This run uses the ASAP7 PDK with modified .lib files. The gates' delay, capacitance and power values were changed, so the results differ from those of the original ASAP7. The other PDK files (.lef, .gds, wire RC) are unchanged.

`config.mk`:
```
export PLATFORM = asap7
export DESIGN_NAME = dm_access_ctrl
export DESIGN_NICKNAME = d
export VERILOG_FILES = /design/src/rtl/dm_access_ctrl.sv
export SDC_FILE = /design/constraint.sdc
export NUM_CORES = 1
export LEC_CHECK = 0
export BC_NLDM_LIB_FILES = /design/modified/asap7sc7p5t_AO_RVT_FF_nldm_211120.lib /design/modified/asap7sc7p5t_INVBUF_RVT_FF_nldm_220122.lib /design/modified/asap7sc7p5t_OA_RVT_FF_nldm_211120.lib /design/modified/asap7sc7p5t_SIMPLE_RVT_FF_nldm_211120.lib /design/modified/asap7sc7p5t_SEQ_RVT_FF_nldm_220123.lib
export BUFFER_PORTS_ARGS = -buffer_cell BUFx2_ASAP7_75t_R
export CELL_PAD_IN_SITES_DETAIL_PLACEMENT = 1
export CELL_PAD_IN_SITES_GLOBAL_PLACEMENT = 2
export CORE_ASPECT_RATIO = 0.7
export CORE_MARGIN = 2
export CORE_UTILIZATION = 30
export CORNER = BC
export CTS_CLUSTER_DIAMETER = 30
export CTS_CLUSTER_SIZE = 28
export DETAILED_ROUTE_END_ITERATION = 16
export PLACE_DENSITY_LB_ADDON = 0.1
export RECOVER_POWER = 25
export SLEW_MARGIN = 20
export SYNTH_ARGS = -nofsm -noshare
export SYNTH_HDL_FRONTEND = slang
export SYNTH_SLANG_ARGS = --single-unit
export TNS_END_PERCENT = 30
```
`constraint.sdc`:
```
# times in ps, capacitances in fF
create_clock -name clk -period 160 [get_ports clk]
set_input_delay 8 -clock clk [delete_from_list [all_inputs] [get_ports clk]]
set_output_delay 8 -clock clk [all_outputs]
set_load 10 [all_outputs]
```
`src/rtl/dm_access_ctrl.sv`:
```
// dm_access_ctrl: data-memory initiator with word/byte access, read-modify-write byte stores and error reporting
module dm_access_ctrl #(
    parameter int ADDR_W    = 16,
    parameter int MEM_WORDS = 8192
) (
    input  logic              clk,
    input  logic              rst,
    input  logic              req_valid,
    output logic              req_ready,
    input  logic              req_write,
    input  logic              req_byte,
    input  logic              req_signext,
    input  logic [ADDR_W-1:0] req_addr,
    input  logic [15:0]       req_wdata,
    output logic              resp_valid,
    output logic [15:0]       resp_rdata,
    output logic              resp_err,
    output logic [15:0]       A_DataAddress,
    output logic [15:0]       D_WriteData,
    output logic              C_DMRead,
    output logic              C_DMWrite,
    input  logic [15:0]       D_Data
);
    typedef enum logic [2:0] {IDLE, RD, CAP, WR, ERR} state_t;
    state_t state, state_nx;
    logic              l_write, l_byte, l_sext, l_lane;
    logic [7:0]        l_wbyte;
    logic [ADDR_W-2:0] widx;
    logic              acc, bad;
    logic [7:0]        rbyte;
    assign widx      = req_addr[ADDR_W-1:1];
    assign acc       = req_valid && req_ready;
    assign bad       = (!req_byte && req_addr[0]) || (32'(widx) >= MEM_WORDS);
    assign req_ready = state == IDLE;
    assign C_DMRead  = state == RD;
    assign C_DMWrite = state == WR;
    assign rbyte     = l_lane ? D_Data[15:8] : D_Data[7:0];
    // state register
    always_ff @(posedge clk)
        state <= rst ? IDLE : state_nx;
    // next-state: only byte stores leave CAP for WR
    always_comb begin
        state_nx = state;
        case (state)
            IDLE:    state_nx = !acc ? IDLE : bad ? ERR : (req_write && !req_byte) ? WR : RD;
            RD:      state_nx = CAP;
            CAP:     state_nx = l_write ? WR : IDLE;
            default: state_nx = IDLE;
        endcase
    end
    // request latching, memory address/data and response registers
    always_ff @(posedge clk) begin
        if (rst) begin
            resp_valid    <= 1'b0;
            resp_err      <= 1'b0;
            resp_rdata    <= '0;
            A_DataAddress <= '0;
            D_WriteData   <= '0;
            l_write       <= 1'b0;
            l_byte        <= 1'b0;
            l_sext        <= 1'b0;
            l_lane        <= 1'b0;
            l_wbyte       <= '0;
        end else begin
            resp_valid <= (state == CAP && !l_write) || state == WR || state == ERR;
            if (acc) begin
                l_write       <= req_write;
                l_byte        <= req_byte;
                l_sext        <= req_signext;
                l_lane        <= req_addr[0];
                l_wbyte       <= req_wdata[7:0];
                A_DataAddress <= 16'({1'b0, widx});
                if (req_write && !req_byte && !bad)
                    D_WriteData <= req_wdata;
            end
            if (state == CAP && !l_write) begin
                resp_rdata <= l_byte ? {{8{l_sext & rbyte[7]}}, rbyte} : D_Data;
                resp_err   <= 1'b0;
            end
            if (state == CAP && l_write)
                D_WriteData <= l_lane ? {l_wbyte, D_Data[7:0]} : {D_Data[15:8], l_wbyte};
            if (state == WR || state == ERR) begin
                resp_rdata <= '0;
                resp_err   <= state == ERR;
            end
        end
    end
endmodule

```
`asap7_excerpts/config.mk`:
```
# Excerpt of asap7/config.mk
# The design's config.mk overrides what is set with ?=.
export DONT_USE_CELLS          = *x1p*_ASAP7* *xp*_ASAP7*
export DONT_USE_CELLS          += SDF* ICG*
export IO_PLACER_H             ?= M4
export IO_PLACER_V             ?= M5
export PLACE_DENSITY ?= 0.60
export MIN_ROUTING_LAYER       ?= M2
export MIN_CLK_ROUTING_LAYER   ?= M4
export MAX_ROUTING_LAYER       ?= M7
```
`asap7_excerpts/tech.lef`:
```
# Excerpt of asap7/lef/asap7_tech_1x_201209.lef
LAYER M1
  TYPE ROUTING ;
  DIRECTION VERTICAL ;
  PITCH 0.036 ;
  WIDTH 0.018 ;
END M1
LAYER M2
  TYPE ROUTING ;
  DIRECTION HORIZONTAL ;
  WIDTH 0.018 ;
  PITCH 0.045 0.036 ;
END M2
LAYER M3
  TYPE ROUTING ;
  DIRECTION VERTICAL ;
  PITCH 0.036 ;
  WIDTH 0.018 ;
END M3
LAYER M4
  TYPE ROUTING ;
  DIRECTION HORIZONTAL ;
  PITCH 0.048 ;
  WIDTH 0.024 ;
END M4
LAYER M5
  TYPE ROUTING ;
  DIRECTION VERTICAL ;
  PITCH 0.048 ;
  WIDTH 0.024 ;
END M5
LAYER M6
  TYPE ROUTING ;
  DIRECTION HORIZONTAL ;
  PITCH 0.064 ;
  WIDTH 0.032 ;
END M6
LAYER M7
  TYPE ROUTING ;
  DIRECTION VERTICAL ;
  PITCH 0.064 ;
  WIDTH 0.032 ;
  TYPE ROUTING ;
  DIRECTION VERTICAL ;
END M7
# Excerpt of asap7/lef/asap7sc7p5t_28_R_1x_220121a.lef
SITE asap7sc7p5t
  CLASS CORE ;
  SIZE 0.054 BY 0.270 ;
END asap7sc7p5t
```
`asap7_excerpts/setRC.tcl`:
```
# Excerpt of asap7/setRC.tcl
# kohm/um and fF/um, for estimates until the routed wires are extracted.
set_layer_rc -layer M2 -resistance 4.62311E-02 -capacitance 1.84542E-01
set_layer_rc -layer M3 -resistance 3.63251E-02 -capacitance 1.53955E-01
set_layer_rc -layer M4 -resistance 2.03083E-02 -capacitance 1.89434E-01
set_layer_rc -layer M5 -resistance 1.93005E-02 -capacitance 1.71593E-01
set_layer_rc -layer M6 -resistance 1.18619E-02 -capacitance 1.76146E-01
set_layer_rc -layer M7 -resistance 1.25311E-02 -capacitance 1.47030E-01
set_wire_rc -signal -resistance 3.23151E-02 -capacitance 1.73323E-01
set_wire_rc -clock -resistance 5.13971E-02 -capacitance 1.44549E-01
```
`asap7_excerpts/modified/cells.lib`:
```
/* Modified .lib (not the original ASAP7 values) */
/* Excerpt of the modified library that the flow read. Cells: for some kinds of gate, the type with
   the most instances after synthesis. Some cells of the worst setup path after layout are included.
   Delay tables are given for some arcs of that path, cut to the rows and columns near its slews and
   loads. The other tables are samples, cut to their first index points. Units and nominal
   conditions, the same in each file, are given once. Everything else is left out. */
/* /design/modified/asap7sc7p5t_AO_RVT_FF_nldm_211120.lib (modified) */
library (asap7sc7p5t_AO_RVT_FF_nldm_211120) {
  delay_model : table_lookup;
  capacitive_load_unit (1,ff);
  leakage_power_unit : "1pW";
  time_unit : "1ps";
  voltage_unit : "1V";
  input_threshold_pct_fall : 50;
  input_threshold_pct_rise : 50;
  nom_voltage : 0.77;
  output_threshold_pct_fall : 50;
  output_threshold_pct_rise : 50;
  slew_lower_threshold_pct_fall : 10;
  slew_lower_threshold_pct_rise : 10;
  slew_upper_threshold_pct_fall : 90;
  slew_upper_threshold_pct_rise : 90;
  lu_table_template (delay_template_7x7_x1) {
    variable_1 : input_net_transition;
    variable_2 : total_output_net_capacitance;
  }
  cell (AO21x1_ASAP7_75t_R) {
    area : 0.08748;
    leakage_power () {
      value : 150.908;
    }
    pin (Y) {
      direction : output;
      function : "(A1 * A2) + (B)";
      max_capacitance : 46.08;
    }
    pin (A1) {
      direction : input;
      capacitance : 0.545607;
      rise_capacitance : 0.545607;
      fall_capacitance : 0.538205;
    }
    pin (A2) {
      direction : input;
      capacitance : 0.558072;
      rise_capacitance : 0.558072;
      fall_capacitance : 0.557921;
    }
    pin (B) {
      direction : input;
      capacitance : 0.558327;
      rise_capacitance : 0.5516;
      fall_capacitance : 0.558327;
    }
  }
  cell (AO31x2_ASAP7_75t_R) {
    area : 0.23328;
    pin (Y) {
      direction : output;
      function : "(A1 * A2 * A3) + (B)";
      max_capacitance : 92.16;
      timing () {
        related_pin : "A3";
        timing_sense : positive_unate;
        timing_type : combinational;
        cell_rise (delay_template_7x7_x1) {
          index_1 ("5, 10, 20");
          index_2 ("1.44, 2.88");
          values ( \
            "11.6022, 13.4674", \
            "12.1275, 13.9886", \
            "13.004, 14.8734" \
          );
        }
      }
    }
    pin (A1) {
      direction : input;
      capacitance : 1.08822;
      rise_capacitance : 1.07381;
      fall_capacitance : 1.08822;
    }
    pin (A2) {
      direction : input;
      capacitance : 1.01875;
      rise_capacitance : 1.01875;
      fall_capacitance : 1.01731;
    }
    pin (A3) {
      direction : input;
      capacitance : 1.00989;
      rise_capacitance : 1.00989;
      fall_capacitance : 1.00851;
    }
    pin (B) {
      direction : input;
      capacitance : 0.876454;
      rise_capacitance : 0.876454;
      fall_capacitance : 0.875855;
    }
  }
}
/* /design/modified/asap7sc7p5t_INVBUF_RVT_FF_nldm_220122.lib (modified) */
library (asap7sc7p5t_INVBUF_RVT_FF_nldm_211120) {
  lu_table_template (delay_template_7x7_x1) {
    variable_1 : input_net_transition;
    variable_2 : total_output_net_capacitance;
  }
  power_lut_template (power_template_7x7_x1) {
    variable_1 : input_transition_time;
    variable_2 : total_output_net_capacitance;
  }
  cell (BUFx2_ASAP7_75t_R) {
    area : 0.0729;
    leakage_power () {
      value : 120.9;
    }
    pin (Y) {
      direction : output;
      function : "A";
      max_capacitance : 92.16;
      internal_power () {
        related_pin : "A";
        rise_power (power_template_7x7_x1) {
          index_1 ("5, 10");
          index_2 ("1.44, 2.88, 5.76");
          values ( \
            "0.288393, 0.301554, 0.315523", \
            "0.279761, 0.29122, 0.304518" \
          );
        }
      }
    }
    pin (A) {
      direction : input;
      capacitance : 0.571272;
      rise_capacitance : 0.571272;
      fall_capacitance : 0.570939;
    }
  }
  cell (BUFx3_ASAP7_75t_R) {
    area : 0.08748;
    pin (Y) {
      direction : output;
      function : "A";
      max_capacitance : 92.16;
      timing () {
        related_pin : "A";
        timing_sense : positive_unate;
        timing_type : combinational;
        cell_rise (delay_template_7x7_x1) {
          index_1 ("10, 20");
          index_2 ("1.44, 2.88, 5.76");
          values ( \
            "12.2089, 13.7432, 16.4279", \
            "14.7177, 16.2704, 18.9668" \
          );
        }
      }
    }
    pin (A) {
      direction : input;
      capacitance : 0.686578;
      rise_capacitance : 0.686432;
      fall_capacitance : 0.686578;
    }
  }
  cell (INVx1_ASAP7_75t_R) {
    area : 0.04374;
    leakage_power () {
      value : 44.6842;
    }
    pin (Y) {
      direction : output;
      function : "!A";
      max_capacitance : 46.08;
      timing () {
        related_pin : "A";
        timing_sense : negative_unate;
        timing_type : combinational;
        cell_rise (delay_template_7x7_x1) {
          index_1 ("5, 10");
          index_2 ("0.72, 1.44");
          values ( \
            "5.61139, 7.74504", \
            "7.20825, 9.56193" \
          );
        }
      }
    }
    pin (A) {
      direction : input;
      capacitance : 0.45809;
      rise_capacitance : 0.458064;
      fall_capacitance : 0.45809;
    }
  }
}
/* /design/modified/asap7sc7p5t_OA_RVT_FF_nldm_211120.lib (modified) */
library (asap7sc7p5t_OA_RVT_FF_nldm_211120) {
  lu_table_template (delay_template_7x7_x1) {
    variable_1 : input_net_transition;
    variable_2 : total_output_net_capacitance;
  }
  power_lut_template (power_template_7x7_x1) {
    variable_1 : input_transition_time;
    variable_2 : total_output_net_capacitance;
  }
  cell (OA211x2_ASAP7_75t_R) {
    area : 0.11664;
    leakage_power () {
      value : 98.883;
    }
    pin (Y) {
      direction : output;
      function : "(A1 * B * C) + (A2 * B * C)";
      max_capacitance : 92.16;
      internal_power () {
        related_pin : "C";
        when : "(!A1 * A2 * B)";
        rise_power (power_template_7x7_x1) {
          index_1 ("5, 10, 20");
          index_2 ("1.44, 2.88");
          values ( \
            "0.382156, 0.392147", \
            "0.378612, 0.388264", \
            "0.374214, 0.382368" \
          );
        }
      }
    }
    pin (A1) {
      direction : input;
      capacitance : 0.395051;
      rise_capacitance : 0.391746;
      fall_capacitance : 0.395051;
    }
    pin (A2) {
      direction : input;
      capacitance : 0.416406;
      rise_capacitance : 0.416149;
      fall_capacitance : 0.416406;
    }
    pin (B) {
      direction : input;
      capacitance : 0.319022;
      rise_capacitance : 0.319022;
      fall_capacitance : 0.314112;
    }
    pin (C) {
      direction : input;
      capacitance : 0.326501;
      rise_capacitance : 0.326501;
      fall_capacitance : 0.320574;
    }
  }
  cell (OA31x2_ASAP7_75t_R) {
    area : 0.2187;
    pin (Y) {
      direction : output;
      function : "(A1 * B1) + (A2 * B1) + (A3 * B1)";
      max_capacitance : 92.16;
      timing () {
        related_pin : "A1";
        timing_sense : positive_unate;
        timing_type : combinational;
        cell_rise (delay_template_7x7_x1) {
          index_1 ("20, 40, 80");
          index_2 ("1.44, 2.88");
          values ( \
            "28.375, 31.4966", \
            "34.5623, 37.61", \
            "42.7944, 46.0112" \
          );
        }
      }
    }
    pin (A1) {
      direction : input;
      capacitance : 0.713107;
      rise_capacitance : 0.699874;
      fall_capacitance : 0.713107;
    }
    pin (A2) {
      direction : input;
      capacitance : 0.716251;
      rise_capacitance : 0.704635;
      fall_capacitance : 0.716251;
    }
    pin (A3) {
      direction : input;
      capacitance : 0.845844;
      rise_capacitance : 0.845844;
      fall_capacitance : 0.844683;
    }
    pin (B1) {
      direction : input;
      capacitance : 0.406;
      rise_capacitance : 0.406;
      fall_capacitance : 0.400507;
    }
  }
}
/* /design/modified/asap7sc7p5t_SIMPLE_RVT_FF_nldm_211120.lib (modified) */
library (asap7sc7p5t_SIMPLE_RVT_FF_nldm_250407) {
  lu_table_template (delay_template_7x7) {
    variable_1 : input_net_transition;
    variable_2 : total_output_net_capacitance;
  }
  cell (AND2x2_ASAP7_75t_R) {
    area : 0.08748;
    cell_leakage_power : 98.7007;
    leakage_power () {
      value : 98.7007;
    }
    pin (Y) {
      direction : output;
      function : "(A * B)";
      max_capacitance : 92.16;
      timing () {
        related_pin : "A";
        timing_sense : positive_unate;
        timing_type : combinational;
        cell_rise (delay_template_7x7) {
          index_1 ("5, 10, 20");
          index_2 ("1.44, 2.88, 5.76");
          values ( \
            "12.021, 14.0794, 17.6301", \
            "12.8234, 14.8798, 18.4258", \
            "14.2554, 16.3227, 19.8792" \
          );
        }
      }
    }
    pin (A) {
      direction : input;
      capacitance : 0.412835;
      rise_capacitance : 0.412835;
      fall_capacitance : 0.404592;
    }
    pin (B) {
      direction : input;
      capacitance : 0.421218;
      rise_capacitance : 0.420581;
      fall_capacitance : 0.421218;
    }
  }
  cell (NAND2x1_ASAP7_75t_R) {
    area : 0.08748;
    cell_leakage_power : 112.455;
    leakage_power () {
      value : 112.455;
    }
    pin (Y) {
      direction : output;
      function : "(!A) + (!B)";
      max_capacitance : 46.08;
      timing () {
        related_pin : "A";
        timing_sense : negative_unate;
        timing_type : combinational;
        cell_rise (delay_template_7x7) {
          index_1 ("5, 10");
          index_2 ("0.72, 1.44, 2.88");
          values ( \
            "8.29779, 10.4402, 14.6048", \
            "10.0516, 12.2068, 16.3997" \
          );
        }
      }
    }
    pin (A) {
      direction : input;
      capacitance : 0.830815;
      rise_capacitance : 0.830815;
      fall_capacitance : 0.804889;
    }
    pin (B) {
      direction : input;
      capacitance : 0.832023;
      rise_capacitance : 0.830784;
      fall_capacitance : 0.832023;
    }
  }
  cell (NOR3x1_ASAP7_75t_R) {
    area : 0.16038;
    cell_leakage_power : 71.2754;
    leakage_power () {
      value : 71.2754;
    }
    pin (Y) {
      direction : output;
      function : "(!A * !B * !C)";
      max_capacitance : 46.08;
      timing () {
        related_pin : "A";
        timing_sense : negative_unate;
        timing_type : combinational;
        cell_rise (delay_template_7x7) {
          index_1 ("5, 10, 20");
          index_2 ("0.72, 1.44, 2.88");
          values ( \
            "4.51888, 5.90922, 8.58208", \
            "5.43665, 6.84562, 9.526", \
            "6.59618, 8.45091, 11.5247" \
          );
        }
      }
    }
    pin (A) {
      direction : input;
      capacitance : 1.34912;
      rise_capacitance : 1.34912;
      fall_capacitance : 1.34469;
    }
    pin (B) {
      direction : input;
      capacitance : 1.3127;
      rise_capacitance : 1.26639;
      fall_capacitance : 1.3127;
    }
    pin (C) {
      direction : input;
      capacitance : 1.27577;
      rise_capacitance : 1.22442;
      fall_capacitance : 1.27577;
    }
  }
  cell (OR2x2_ASAP7_75t_R) {
    area : 0.08748;
    cell_leakage_power : 197.578;
    leakage_power () {
      value : 197.578;
    }
    pin (Y) {
      direction : output;
      function : "(A) + (B)";
      max_capacitance : 92.16;
    }
    pin (A) {
      direction : input;
      capacitance : 0.562637;
      rise_capacitance : 0.550281;
      fall_capacitance : 0.562637;
    }
    pin (B) {
      direction : input;
      capacitance : 0.560601;
      rise_capacitance : 0.560601;
      fall_capacitance : 0.560042;
    }
  }
  cell (OR3x1_ASAP7_75t_R) {
    area : 0.08748;
    pin (Y) {
      direction : output;
      function : "(A) + (B) + (C)";
      max_capacitance : 46.08;
      timing () {
        related_pin : "B";
        timing_sense : positive_unate;
        timing_type : combinational;
        cell_rise (delay_template_7x7) {
          index_1 ("5, 10");
          index_2 ("11.52, 23.04, 46.08");
          values ( \
            "25.0782, 44.3773, 82.9536", \
            "26.0339, 45.3381, 83.913" \
          );
        }
      }
    }
    pin (A) {
      direction : input;
      capacitance : 0.640621;
      rise_capacitance : 0.640621;
      fall_capacitance : 0.639418;
    }
    pin (B) {
      direction : input;
      capacitance : 0.600923;
      rise_capacitance : 0.589431;
      fall_capacitance : 0.600923;
    }
    pin (C) {
      direction : input;
      capacitance : 0.633343;
      rise_capacitance : 0.6205;
      fall_capacitance : 0.633343;
    }
  }
  cell (TIELOx1_ASAP7_75t_R) {
    area : 0.04374;
    cell_leakage_power : 1.59875;
    leakage_power () {
      value : 1.59875;
    }
    pin (L) {
      direction : output;
      function : "0";
    }
  }
}
/* /design/modified/asap7sc7p5t_SEQ_RVT_FF_nldm_220123.lib (modified) */
library (asap7sc7p5t_SEQ_RVT_FF_nldm_220123) {
  lu_table_template (delay_template_7x7) {
    variable_1 : input_net_transition;
    variable_2 : total_output_net_capacitance;
  }
  power_lut_template (passive_power_template_7x1) {
    variable_1 : input_transition_time;
  }
  cell (DFFHQNx1_ASAP7_75t_R) {
    area : 0.2916;
    leakage_power () {
      value : 256.187;
    }
    pin (QN) {
      direction : output;
      function : "IQN";
      max_capacitance : 46.08;
      timing () {
        related_pin : "CLK";
        timing_sense : non_unate;
        timing_type : rising_edge;
        cell_rise (delay_template_7x7) {
          index_1 ("10, 20");
          index_2 ("1.44, 2.88");
          values ( \
            "33.2126, 37.9021", \
            "35.4535, 40.1368" \
          );
        }
      }
    }
    pin (CLK) {
      direction : input;
      capacitance : 0.52723;
      rise_capacitance : 0.522623;
      fall_capacitance : 0.52723;
      internal_power () {
        when : "(!D * !QN)";
        fall_power (passive_power_template_7x1) {
          index_1 ("5, 10, 20");
          values ( \
            "0.875926, 0.868855, 0.862562" \
          );
        }
      }
    }
    pin (D) {
      direction : input;
      capacitance : 0.627563;
      rise_capacitance : 0.627563;
      fall_capacitance : 0.625449;
    }
    ff (IQN,IQNN) {
      clocked_on : "CLK";
      next_state : "!D";
    }
  }
}
```
# results with the modified .lib
Word-level counts from Yosys, hierarchy flattened
Index checks and enable logic that the tools add are counted.
Storage, ports and cells
  register bits: 64
Operators by class
  magnitude comparators: 1
  equality and inequality tests: 4
  mux-type cells: 13
  reduce and logical (&&, ||, !) cells: 19
  bitwise operators: 1
Operators with widths (count)
  16-bit 2-to-1 mux: 5
  15-bit by 14-bit greater-or-equal comparator with 1-bit output, second input constant: 1
  3-bit case mux with 3 select lines: 1
  8-bit 2-to-1 mux: 1
  3-bit by 2-bit == test with 1-bit output, second input constant: 2
  1-bit logical AND: 6
  3-bit 2-to-1 mux: 2
  2-bit nonzero test: 3
  1-bit logical OR: 4
  2-bit 2-to-1 mux: 2
  3-bit by 1-bit == test with 1-bit output, second input constant: 1
  3-bit == test, second input constant: 1
  1-bit zero test: 3
  3-bit zero test: 1
  1-bit 2-to-1 mux: 2
  2-bit AND reduction: 1
  2-bit OR reduction: 1
  1-bit AND: 1

Logic depth before layout (Yosys ltp)
  word-level depth: 8
  mapped depth: 8

Worst setup path after synthesis
No wires, ideal clock.
  kind: reg-to-reg
  start point: register state[1]
  end point: register resp_rdata[0]
  required time: 155.2 ps
  cell stages (with the launch flop): 7
  data arrival time: 165.8 ps
  path slack: -10.5 ps
  path buffers: 2
  library setup time: 4.8 ps
  period minus slack after synthesis: 170.5 ps
  cell sequence: DFFHQNx1 -> INVx2 -> AND3x1 -> BUFx2 -> NOR3x1 -> OA211x2 -> BUFx2
Between the ends
  word-level cells in the longest chain between the ends: 3
  elaborated cells on any way between the ends: 6
  those cells by class: eq/ne (3); reduce/logical (3)
Ends and longest elaborated chain
  from (decl): RTL line 25  | state_t state, state_nx;
  from (signal assigned): RTL line 40  | state <= rst ? IDLE : state_nx;
  3-bit by 2-bit == test with 1-bit output
  net C_DMWrite: RTL line 21  | output logic C_DMWrite,
  1-bit logical OR: RTL line 82  | if (state == WR || state == ERR) begin
  2-bit OR reduction (no line)
  to (signal assigned): RTL line 77  | resp_rdata <= l_byte ? {{8{l_sext & rbyte[7]}}, rbyte} : D_Data;
  to (decl): RTL line 16  | output logic [15:0] resp_rdata,
The timed path passes the listed nets, and every way through them passes these cells.
A chain may end at the register's enable or synchronous reset.

Worst setup path after layout
  start point: register state[1]
  end point: register D_WriteData[7]
Between the ends
  word-level cells in the longest chain between the ends: 4
  elaborated cells on any way between the ends: 8
  those cells by class: eq/ne (1); mux (1); reduce/logical (6)
Ends and longest elaborated chain
  3-bit by 2-bit == test with 1-bit output or 3-bit zero test (tied branches): RTL line 80, 34
  1-bit logical AND (on tied branches): RTL line 80, 32
  2-bit nonzero test (no line)
  2-bit AND reduction (no line)
  to (signal assigned): RTL line 74  | D_WriteData <= req_wdata;
  to (signal assigned): RTL line 81  | D_WriteData <= l_lane ? {l_wbyte, D_Data[7:0]} : {D_Data[15:8], l_wbyte};
  to (decl): RTL line 19  | output logic [15:0] D_WriteData,
Several ways; a longest one is shown, not always the timed one.

The excerpt's cells in the synthesized netlist
Instances and area
  DFFHQNx1: count 64, area 18.662 µm²
  INVx1: count 62, area 2.712 µm²
  BUFx2: count 59, area 4.301 µm²
  OA211x2: count 44, area 5.132 µm²
  OR2x2: count 40, area 3.499 µm²
  AND2x2: count 27, area 2.362 µm²
  AO21x1: count 25, area 2.187 µm²
  AO31x2: count 24, area 5.599 µm²
  NAND2x1: count 22, area 1.925 µm²
  NOR3x1: count 17, area 2.726 µm²
  OA31x2: count 8, area 1.750 µm²
  BUFx3: count 4, area 0.350 µm²
  OR3x1: count 3, area 0.262 µm²
  TIELOx1: count 1, area 0.044 µm²
  types not in the excerpt (15): count 47, area 6.255 µm²
  all cells: count 447, area 57.766 µm²

Worst setup path after layout, arc by arc
With extracted wires. A load is pins plus wire; the timer also models wire resistance, so a delay can differ from the table's value at that load.
Launch
  kind: reg-to-reg
  launch clock arrival: 43.4 ps
Arc by arc
  DFFHQNx1: pins CLK -> QN, edges rise -> rise, input wire delay 0.0 ps, input slew 15.5 ps, fanout 3, load 2.05 fF, cell delay 36.4 ps, arrival at the output 79.8 ps
  BUFx3: pins A -> Y, edges rise -> rise, input wire delay 0.1 ps, input slew 18.3 ps, fanout 5, load 4.31 fF, cell delay 17.1 ps, arrival at the output 97.0 ps
  BUFx3: pins A -> Y, edges rise -> rise, input wire delay 0.1 ps, input slew 11.4 ps, fanout 2, load 1.51 fF, cell delay 12.6 ps, arrival at the output 109.7 ps
  OR3x1: pins B -> Y, edges rise -> rise, input wire delay 0.1 ps, input slew 6.1 ps, fanout 16, load 11.63 fF, cell delay 23.3 ps, arrival at the output 133.1 ps
  OA31x2: pins A1 -> Y, edges rise -> rise, input wire delay 4.7 ps, input slew 51.1 ps, fanout 1, load 2.20 fF, cell delay 38.3 ps, arrival at the output 176.2 ps
  AO31x2: pins A3 -> Y, edges rise -> rise, input wire delay 0.4 ps, input slew 14.3 ps, fanout 1, load 0.70 fF, cell delay 11.5 ps, arrival at the output 188.1 ps
At the end point
  data arrival time: 188.2 ps
  required time: 197.6 ps
  path slack: 9.4 ps

# results with the modified .lib
==> reports/results.ini <==
[die]
die_x_um = 20.6
start_util = 0.308
die_y_um = 15.6
ioPinCount = 107
fp-row-count = 42
dieArea_sq_um = 321
floorplan.core_area_sq_um = 187

[route]
viasPerCell = 6.35
drtAntennaViolNets = 0
wl_um = 1580
first_pass_iters = 3
drt-initial-drc-count = 92
routedWlPerCell_um = 2.34
drc = 0
vias = 4284

[critical_path]
cp.arrival_ps = 188
r2r_start = state[1]$_SDFF_PP0_
startpoint = state[1]$_SDFF_PP0_
worst-path-buf-inv = 2
crit_type = reg2reg
critPathSlowestCell = OA31x2
r2r_slack_ps = 9
start_kind = flop
critical_path.max_fanout = 16
crit_path_end_kind = flop
cp_slowest_stage_delay_ps = 38
r2r_end = D_WriteData[7]$_SDFFE_PP0P_
cp.required_ps = 198
crit_top_cell = BUFx3
critical-path-top-delay-family = compound AO/OA/AOI/OAI gates
worstSetupPathDepth = 5
endpoint = D_WriteData[7]$_SDFFE_PP0P_
reg2regPathDepth = 5
path_cells = BUFx3, BUFx3, OR3x1, OA31x2, AO31x2

[logic_synthesis]
yosysSeqAreaShare = 0.323
postSynth.asyncResetShare = 0
syn_inst = 447
synth_top_area_share = 0.323
avgSynthCellArea_sq_um = 0.129
dominantRegCellSynth = DFFHQNx1
synth_most_common_cell = DFFHQNx1
synth_area_sq_um = 57.8
ys_ff_latch = 64
synth_area_leaders = DFFHQNx1, AO31x2, OA211x2, BUFx2, OR2x2
synth_commonest_cells = DFFHQNx1, INVx1, BUFx2
yosysTopAreaCell = DFFHQNx1
synth.distinct_cells = 29
synth_nets = 501
synth_warnings = 1

[layout]
area_growth_pct = 23.0
fin_nets = 640
utilization = 0.379
n_antenna_cell = 0
drive_gt1_frac = 0.636
fill_cells = 1181

[global_routing]
use_m2 = 0.138
grt_pass1_wl_um = 2370
grt_max_degree = 30
m4_usage = 0.0295
grtUsagem3 = 0.101
grt_usage = 0.0592
grt_overflow = 0
busiest_layer = M2
grt_pass1_vias = 4225

[timing]
rsz0062_at_grt = false
timing.fmax_mhz = 6640
hold_viol_final = 0
finalCriticalPeriod_ps = 151
tns_ps = 0
final-setup-viol-count = 0
slew_violations = 0
period_share = 0.941
relSlewSlack = 0.741
hold_slack_ps = 2.54
tightest_slew_ps = 82.9
fin_skew_ps = 2.93

[clock_tree]
cts_inserted_buffers = 9
htree_levels = 3
cts_buffer_depth = 2
cts_sinks = 64
clk_pin_slew_worst_paths_ps = 17
cts_tree = built
clk_latency_ps = 45
root_buffer = BUFx4

[power_and_ir_drop]
power.total_mw = 1.76
p_per_area_mw_per_mm2 = 24800
cellLeakagePower_nw = 64.8
ir_worst_vdd_mv = 7.76

[job]
maxCapViolations = 0

[placed_design]
gp_congestion = 0.537
place.port_buffers = 105
hpwl_um = 1160

[min_path]
min_from = req_wdata[12]
hold_class = in2reg

[run_status]
outcome = complete, no violations

[flip-flops by register name, indices dropped and copies added (netlist names), 3 cells and up]
| signal | count |
|---|---|
| A_DataAddress | 15 |
| D_WriteData | 16 |
| l_wbyte | 8 |
| resp_rdata | 16 |
| state | 3 |
[worst reg2reg max path, stage delays in order, from the launching register on]
cell and delay [ps]:
DFFHQNx1 36, BUFx3 17, BUFx3 13, OR3x1 23
OA31x2 43, AO31x2 12
[area by class of cell]
type                       instances  area [sq um]  area share
multi-input combinational        248          30.4       0.427
sequential                        64          18.7       0.263
timing repair buffer             198          15.0       0.211
tie                                1        0.0437    0.000615
tap                               84          2.45      0.0345
inverter                          64          2.84      0.0400
clock buffer                      11          1.15      0.0162
clock inverter                     5         0.510     0.00718
[layer usage]
metal | share of wire | vias up | wire (um)
M2 | 0.46 | 2270 | 723
M1 | - | 1733 | -
M6 | 0 | 0 | 0
M4 | 0.081 | 69 | 128
M3 | 0.41 | 212 | 640
M7 | 0 | - | 0
M5 | 0.056 | 0 | 88
[power breakdown]
part	switching (mW)	leakage, nW	total (mW)	internal [mW]
logic	0.215	45.3	0.494	0.279
clock network	0.254	1.75	0.486	0.233
registers	0.0121	17.7	0.783	0.771
total	0.481	64.8	1.76	1.28
[what timing repair did]
item	in CTS	in global routing
hold buffers	72	1
setup endpoints to repair	1	1
resized for setup	3	2
endpoints found under the hold margin	53	1
setup buffers	1	1
pin swaps	0	0
[stage by stage]
step | setup WS, ps | cell area (sq um) | cells
3_5_place_dp | 13.8 | 63.7 | 584
6_report | 9.40 | 71.1 | 675
4_1_cts | 0.0648 | 70.8 | 673
3_3_place_gp | 15.4 | 63.7 | 584
5_1_grt | 3.41 | 71.1 | 675
2_1_floorplan | -6.63 | 57.8 | 447
[worst min path at each step]
stage	to	slack [ps]	depth (start not counted)
2_1_floorplan	resp_rdata[10]$_SDFFE_PP0P_	12	2
3_3_place_gp	resp_rdata[13]$_SDFFE_PP0P_	28	3
3_5_place_dp	resp_rdata[13]$_SDFFE_PP0P_	28	3
4_1_cts	D_WriteData[4]$_SDFFE_PP0P_	0.2	4
5_1_grt	D_WriteData[12]$_SDFFE_PP0P_	0.6	4
6_report	D_WriteData[12]$_SDFFE_PP0P_	3	4
[cells in the final DEF, fill, tap and decap left out]
cell	count
BUFx2	177
DFFHQNx1	64
INVx1	62
OA211x2	44
OR2x2	40
AND2x2	27
AO21x1	25
AO31x2	24
NAND2x1	22
NOR3x1	17
BUFx3	16
OA21x2	12
BUFx4	9
OA31x2	8
AOI221x1	8
NOR2x1	6
BUFx6f	5
AND3x1	4
OR3x1	3
AO21x2	2
BUFx4f	2
INVx6	2
INVx4	2
INVx3	1
AND3x4	1
INVx2	1
AND4x1	1
AND5x2	1
OR2x6	1
OAI21x1	1
AOI21x1	1
TIELOx1	1
INVx5	1
[kinds of logic after synthesis]
kind of cell,after synthesis,synth area share
and+or+nand+nor,123,0.213
other,1,0.000757
AOI/OAI and AO/OA,125,0.311
DFF,64,0.323
buffers and inverters,134,0.152
Power figures use the tool's default switching activity.
